`config.mk`:
```
export PLATFORM = ihp-sg13g2
export DESIGN_NAME = sim_run_sequencer
export DESIGN_NICKNAME = d
export VERILOG_FILES = /design/src/rtl/sim_run_sequencer.sv
export SDC_FILE = /design/constraint.sdc
export NUM_CORES = 1
export LEC_CHECK = 0
export BUFFER_PORTS_ARGS = -buffer_cell sg13g2_buf_2
export CORE_MARGIN = 17
export CORE_UTILIZATION = 55
export DETAILED_ROUTE_END_ITERATION = 10
export GPL_ROUTABILITY_DRIVEN = 0
export GPL_TIMING_DRIVEN = 1
export PLACE_DENSITY_LB_ADDON = 0.15
export REMOVE_ABC_BUFFERS = 1
export SLEW_MARGIN = 30
export SYNTH_ARGS = -nofsm -noshare
export SYNTH_HDL_FRONTEND = slang
export SYNTH_SLANG_ARGS = --single-unit
```
`constraint.sdc`:
```
create_clock -name clock -period 2.6 [get_ports clock]
set_clock_uncertainty 0.2 [all_clocks]
set_input_delay 0.39 -clock clock [delete_from_list [all_inputs] [get_ports clock]]
set_output_delay 0.39 -clock clock [all_outputs]
set_load 0.05 [all_outputs]
```
`src/rtl/sim_run_sequencer.sv`:
```
// Run sequencer for the emulator harness: holds the DUT in reset, counts run
// cycles, and ends each run on success, max-cycle timeout or watchdog hang.
module sim_run_sequencer #(
  parameter int RESET_DELAY = 10,
  parameter int CNT_W       = 64,
  parameter int WDOG_W      = 32
) (
  input  logic              clock,
  input  logic              reset,
  input  logic              start,
  input  logic              verbose,
  input  logic [CNT_W-1:0]  max_cycles,
  input  logic [WDOG_W-1:0] wdog_limit,
  input  logic              dut_success,
  input  logic              dut_progress,
  output logic              dut_reset,
  output logic              printf_cond,
  output logic              running,
  output logic              done,
  output logic [1:0]        status,
  output logic [CNT_W-1:0]  cycle_count,
  output logic              finish
);

  localparam int RST_W = (RESET_DELAY < 2) ? 1 : $clog2(RESET_DELAY + 1);

  typedef enum logic [1:0] {IDLE, RST, RUN, DONE} state_t;
  typedef enum logic [1:0] {ST_NONE, ST_PASS, ST_TIMEOUT, ST_HANG} status_t;

  state_t            state_q, state_d;
  logic              dutReset_q, dutReset_d;
  logic              running_q, running_d;
  logic              done_q, done_d;
  logic              finish_q, finish_d;
  status_t           status_q, status_d;
  logic [CNT_W-1:0]  cycleCount_q, cycleCount_d;
  logic [CNT_W-1:0]  maxLat_q, maxLat_d;
  logic [WDOG_W-1:0] wdogLim_q, wdogLim_d;
  logic [WDOG_W-1:0] wdogCnt_q, wdogCnt_d;
  logic [RST_W-1:0]  rstCnt_q, rstCnt_d;

  logic successHit, timeoutHit, hangHit;

  assign successHit = dut_success;
  assign timeoutHit = (cycleCount_q == maxLat_q);
  assign hangHit    = (wdogLim_q != '0) && (wdogCnt_q == wdogLim_q - WDOG_W'(1)) && !dut_progress;

  always_comb begin
    state_d      = state_q;
    dutReset_d   = dutReset_q;
    running_d    = running_q;
    done_d       = done_q;
    finish_d     = 1'b0;
    status_d     = status_q;
    cycleCount_d = cycleCount_q;
    maxLat_d     = maxLat_q;
    wdogLim_d    = wdogLim_q;
    wdogCnt_d    = wdogCnt_q;
    rstCnt_d     = rstCnt_q;

    case (state_q)
      IDLE, DONE: begin
        dutReset_d = 1'b1;
        running_d  = 1'b0;
        if (start) begin
          maxLat_d     = max_cycles;
          wdogLim_d    = wdog_limit;
          cycleCount_d = '0;
          status_d     = ST_NONE;
          rstCnt_d     = '0;
          wdogCnt_d    = '0;
          done_d       = 1'b0;
          state_d      = RST;
        end
      end
      RST: begin
        rstCnt_d = rstCnt_q + RST_W'(1);
        if (rstCnt_q == RST_W'(RESET_DELAY - 1)) begin
          state_d      = RUN;
          dutReset_d   = 1'b0;
          running_d    = 1'b1;
          cycleCount_d = '0;
          wdogCnt_d    = '0;
        end
      end
      RUN: begin
        wdogCnt_d = dut_progress ? '0 : wdogCnt_q + WDOG_W'(1);
        // Exit priority is success, then timeout, then hang; the count freezes on exit.
        if (successHit || timeoutHit || hangHit) begin
          state_d    = DONE;
          dutReset_d = 1'b1;
          running_d  = 1'b0;
          done_d     = 1'b1;
          finish_d   = 1'b1;
          if (successHit)      status_d = ST_PASS;
          else if (timeoutHit) status_d = ST_TIMEOUT;
          else                 status_d = ST_HANG;
        end else begin
          cycleCount_d = cycleCount_q + CNT_W'(1);
        end
      end
      default: state_d = IDLE;
    endcase
  end

  always_ff @(posedge clock) begin
    if (reset) begin
      state_q      <= IDLE;
      dutReset_q   <= 1'b1;
      running_q    <= 1'b0;
      done_q       <= 1'b0;
      finish_q     <= 1'b0;
      status_q     <= ST_NONE;
      cycleCount_q <= '0;
      maxLat_q     <= '0;
      wdogLim_q    <= '0;
      wdogCnt_q    <= '0;
      rstCnt_q     <= '0;
    end else begin
      state_q      <= state_d;
      dutReset_q   <= dutReset_d;
      running_q    <= running_d;
      done_q       <= done_d;
      finish_q     <= finish_d;
      status_q     <= status_d;
      cycleCount_q <= cycleCount_d;
      maxLat_q     <= maxLat_d;
      wdogLim_q    <= wdogLim_d;
      wdogCnt_q    <= wdogCnt_d;
      rstCnt_q     <= rstCnt_d;
    end
  end

  assign dut_reset   = dutReset_q;
  assign printf_cond = verbose && !dutReset_q;
  assign running     = running_q;
  assign done        = done_q;
  assign finish      = finish_q;
  assign status      = status_q;
  assign cycle_count = cycleCount_q;

endmodule
```
==> results of run 1 <==
-- power breakdown --
| group | internal (W) | total, W | switching, W |
|---|---|---|---|
| combinational | 0.000217 | 0.000553 | 0.000335 |
| clock | 0.00170 | 0.00263 | 0.000930 |
| sequential | 0.00435 | 0.00441 | 0.0000523 |
| total | 0.00627 | 0.00759 | 0.00132 |
-- metrics by stage --
stage | area (um^2) | setup WS (ns) | setup TNS, ns
final | 26900 | 0.0574 | 0
after floorplan | 22600 | -0.850 | -43.99
after global placement | 25400 | 0.0879 | 0
after detailed placement | 25400 | 0.0298 | 0
after CTS | 26800 | 0.00480 | 0
after global routing | 26900 | -0.0198 | -0.0537
-- layout make-up --
class / instances / area, um^2 / area share [%]
multi-input cells: 1108 / 10900 / 40.5
flip-flops and latches: 204 / 9990 / 37.1
repair buffers: 342 / 2930 / 10.9
tie cells: 204 / 1480 / 5.50
clock buffers: 33 / 1390 / 5.16
inverters: 37 / 201 / 0.748
clock inverters: 1 / 10.9 / 0.0405
-- placed cells by master (no fill, tap or decap), drive strengths merged, types with 18 or more instances in the layout --
cell type	synthesis	layout
nand3	55	55
dfrbpq	204	204
o21ai	76	76
nand2	268	268
or3	26	26
a22oi	19	19
and2	30	30
a21oi	169	169
and4	20	20
nor3	36	36
buf	152	375
mux2	18	18
nor4	38	38
xnor2	95	95
nand4	63	63
tiehi	1	204
inv	37	38
nor2	90	90
-- registers in the layout, indices dropped and copies added (netlist names) --
| name | count |
|---|---|
| done | 1 |
| dut_reset | 1 |
| maxLat_q | 64 |
| cycle_count | 64 |
| running | 1 |
| finish | 1 |
| status | 2 |
| rstCnt_q | 4 |
| state_q | 2 |
| wdogCnt_q | 32 |
| wdogLim_q | 32 |
-- synthesized netlist by cell type, types with 12 or more instances --
master    number  area [um^2]
buf_1        136          987
or3_1         26          330
and3_1        14          178
a22oi_1       19          206
nand2_1      267         1940
inv_1         37          201
nor4_1        31          337
and4_1        19          276
or2_1         12          109
a21oi_1      168         1520
nor2b_1       13          118
xnor2_1       95         1380
xor2_1        15          218
mux2_1        18          327
dfrbpq_1     204         9990
and2_1        30          272
nor2_1        90          653
nor3_1        35          318
nand3b_1      15          191
o21ai_1       76          689
nand3_1       55          499
nand4_1       63          686
-- cells by family after synthesis --
group	after synthesis
AOI/OAI and AO/OA	280
muxes	18
and+or+nand+nor	700
other	1
DFF	204
buffers and inverters	189
xor gates and xnor gates	110
-- critical path: cells and delay by family (launching register included) --
family	cells	cell delay, ns
AND/OR/NAND/NOR	6	1.11
buffers and inverters	3	0.48
AO/OA/AOI/OAI	2	0.28
flip-flops	1	0.24
XOR/XNOR	1	0.11
-- final timing paths --
path,depth (start not counted),end,from,slack [ns]
max reg2reg,12,cycle_count[57],wdogLim_q[1],0.06
max,12,cycle_count[57],wdogLim_q[1],0.06
min reg2reg,2,maxLat_q[4],maxLat_q[4],0.11
min,3,wdogLim_q[24],wdog_limit[24],0.05
-- timing repair --
item | CTS | global route
hold buffers | 0 | 0
setup endpoints to repair | 0 | 49
resized for setup | 0 | 2
setup buffers | 0 | 8
-- layer usage --
metal	vias to the layer above	global-route usage [%]	wire length (um)
Metal3	306	20.6	24500
Metal1	5963	-	-
Metal2	5126	27.8	24800
Metal4	2	0.446	2090
Metal5	-	0	7
==> results.toml, run 1 <==
[critical_path]
start_kind = "flip-flop"
slowest_stage = "dfrbpq_1"
max_stage_delay_ns = 0.24
crit_path_cell_trace = "nor4_2, buf_1, nand3_1, xnor2_1, nor4_1, and4_1, nand3_1, a221oi_1, buf_8, buf_1, or3_1, a21oi_1"
cp-end-kind = "flip-flop"
path_max_fanout = 8
worstPathRequired_ns = 2.57
crit_type = "flip-flop to flip-flop"
arrival_ns = 2.52

[routing]
drt_drc_violations_left = 0
drt-wirelength-per-cell_um = 26.6
via_per_inst = 5.91
vias = 11400
ant_nets = 0
totalWireLength_mm = 51.4
dr.pass1.iters = 5
drt_iter0_markers = 714

[yosys]
syn_inst = 1502
synth_cell_type_count = 37
synth_comb_area_leader = "simple AND/OR/NAND/NOR gates"
yosysSeqAreaShare_pct = 44.7
synth.area.mux_share_pct = 1.46
ys_ff_latch = 204
ys.flop_type = "dfrbpq_1"
syn_area_per_cell_um2 = 14.9
synthXorXnorAreaFrac_pct = 7.13
yosysWarnings = 1
synth_compound_area_share_pct = 11.8
synth-simple-area-share_pct = 28.3
synth_area_um2 = 22400

[timing]
drv_fanout = 0
min_period_over_period_pct = 97.8
relSlewSlack_pct = 85.4
hold_viol = 0
fin_hold_ws_ns = 0.0538
max_clock_freq_mhz = 393
tightest_slew_ns = 0.366
min_period_ns = 2.54
drv_slew = 0
setup_viol = 0

[clock_network]
clk_latency_ns = 0.31
cts_max_level = 2
clock_sinks = 204
cts_root_buffer = "buf_8"
cts_buffer_depth = 3
numCtsBuffers = 31
cts_tree = "done"
path_clk_slew_ns = 0.03

[floorplan]
core_area_um2 = 39500
die_x_um = 236
pin_count = 173
dieArea_um2 = 55600
fp.dieH_um = 236
start_util_pct = 56.6
taps = 0
rows = 52

[min_path]
hold_path_class = "input pin to flip-flop"

[run_status]
outcome = "completed"

[final_layout]
instances_no_fill = 1929
area_growth_pct = 20.3
final_nets = 2030
nFillCells = 2000
diodes = 0
drive_gt1_share_pct = 12.5
fin_util_pct = 68.1

[run]
drv_cap = 0

[global_route]
antenna_found_initial = 0
grt_max_degree = 9
grt_pass1_wl_mm = 78.8
grtUsageTotal_pct = 12.0
grt_pass1_vias = 11500
grt-ovfl-total = 0

[placed_design]
dp.cells = 1887
port_buffers = 172
dpl.hpwl_mm = 41.6

[power]
vdd_ir_drop_max_mv = 7.47
power_w = 0.00759
leakagePower_nw = 913
cellPowerDensity_nw_per_um2 = 282
Power figures use the tool's default switching activity.
==> run 2: changes to the inputs <==
- SETUP_SLACK_MARGIN: unset -> 0.5
==> results.toml, run 2 (synthesized netlist as in run 1, its figures left out) <==
[run_status]
outcome = "completed"

[final_layout]
final_cell_mix = "nand2_1, tiehi, buf_2, buf_1, dfrbpq_1"
final_nets = 2101
fin_util_pct = 71.5
nFillCells = 1897
drive_gt1_share_pct = 18.4
instances_no_fill = 2000
mostFrequentLayoutCell = "nand2_1"
area_growth_pct = 26.4
diodes = 0

[timing]
fin_hold_ws_ns = 0.0533
min_period_over_period_pct = 90.1
max_clock_freq_mhz = 427
setup_viol = 0
tightest_slew_ns = 0.363
setup_ws_ns = 0.257
drv_slew = 0
drv_fanout = 0
rsz0062_at_grt = "true"
hold_viol = 0
relSlewSlack_pct = 85.5
min_period_ns = 2.34

[placed_design]
place_ws_ns = 0.0298
dp.cells = 1887
dpl.hpwl_mm = 41.6
port_buffers = 172

[power]
p_clk_share_pct = 34.4
vdd_ir_drop_max_mv = 7.06
switching_share_pct = 17.6
leakagePower_nw = 857
seqPwrFrac_pct = 57.7
switchingPower_w = 0.00134
pwr-share-comb_pct = 7.9
intPower_w = 0.00630
cellPowerDensity_nw_per_um2 = 270

[critical_path]
crit_path_cell_trace = "nor4_2, buf_2, and4_2, buf_1, a21oi_2, a22oi_1, a21oi_2, and4_2, buf_8, o21ai_1, nand4_1, mux2_1"
r2r_slack_ns = 0.26
cp-end-kind = "flip-flop"
arrival_ns = 2.33
reg2reg_from = "wdogLim_q[4]"
crit_type = "flip-flop to flip-flop"
slowest_stage = "and4_2"
worstPathRequired_ns = 2.59
startpoint = "wdogLim_q[4]"
start_kind = "flip-flop"
max_stage_delay_ns = 0.24
path_max_fanout = 7

[global_route]
grt-ovfl-total = 0
grt_pass1_wl_mm = 81.5
grt_pass1_vias = 11800
grt_max_degree = 9
antenna_found_initial = 0
grtUsageTotal_pct = 12.4

[clock_network]
clock_sinks = 204
ctsHoldBuffers = 0
numCtsBuffers = 31
path_clk_slew_ns = 0.03
clk_latency_ns = 0.31
cts_max_level = 2
cts_root_buffer = "buf_8"
cts_buffer_depth = 3
cts_tree = "done"

[run]
drv_cap = 0

[routing]
drt_iter0_markers = 778
vias = 11800
ant_nets = 0
via_per_inst = 5.92
drt-wirelength-per-cell_um = 26.9
drt_drc_violations_left = 0
totalWireLength_mm = 53.7
dr.pass1.iters = 5

[floorplan]
core_area_um2 = 39500
fp.dieH_um = 236
taps = 0
start_util_pct = 56.6
die_x_um = 236
dieArea_um2 = 55600
pin_count = 173
rows = 52

[min_path]
min_from = "wdog_limit[31]"
hold_path_class = "input pin to flip-flop"
==> run 2: cell type report <==
type	instances	area (um^2)	share of cell area (%)
tie	204	1480	5.23
multi-input combinational	1108	11300	39.8
inverter	37	201	0.712
clock buffer	33	1390	4.91
clock inverter	1	10.9	0.0385
sequential	204	10100	35.5
timing repair buffer	413	3880	13.7
==> run 2: worst max-delay path: cells and delay by family (launching register included) <==
kind | cells | cell delay, ns
muxes | 1 | 0.17
AOI/OAI and AO/OA | 4 | 0.46
and+or+nand+nor | 4 | 0.82
DFF | 1 | 0.21
buffers and inverters | 3 | 0.36
==> run 2: routing by layer <==
metal / up-vias / routed length [um] / track usage, %
Metal1: 6109 / - / -
Metal2: 5296 / 25800 / 29.2
Metal3: 434 / 24800 / 20.9
Metal4: 7 / 3030 / 0.469
Metal5: - / 60 / 0
==> run 2: path summary, 6_finish.rpt <==
kind	cells after the start	end
worst max-delay path	12	cycle_count[24]
worst min-delay path	3	wdogLim_q[31]
worst max register to register	12	cycle_count[24]
worst min register to register	2	maxLat_q[4]
==> run 2: what timing repair did <==
| action | CTS | global route |
|---|---|---|
| resized for setup | 110 | 37 |
| endpoints found under the setup margin | 73 | 79 |
| setup buffers | 50 | 29 |
| pin swaps | 60 | 43 |
==> run 2: through the flow <==
step / setup TNS (ns) / power, W / area [um^2]
floorplan: -43.99 / 0.00473 / 22600
global placement: 0 / 0.00496 / 25400
detailed placement: 0 / 0.00497 / 25400
CTS: 0 / 0.00762 / 27900
global route: 0 / 0.00783 / 28300
finish: 0 / 0.00765 / 28300
==> run 2: power by group through the flow <==
stage	clock (W)	sequential, W	combinational (W)
floorplan	0	0.00443	0.000303
global placement	0	0.00444	0.000520
detailed placement	0	0.00444	0.000529
CTS	0.00264	0.00441	0.000575
global route	0.00275	0.00441	0.000666
finish	0.00263	0.00441	0.000604
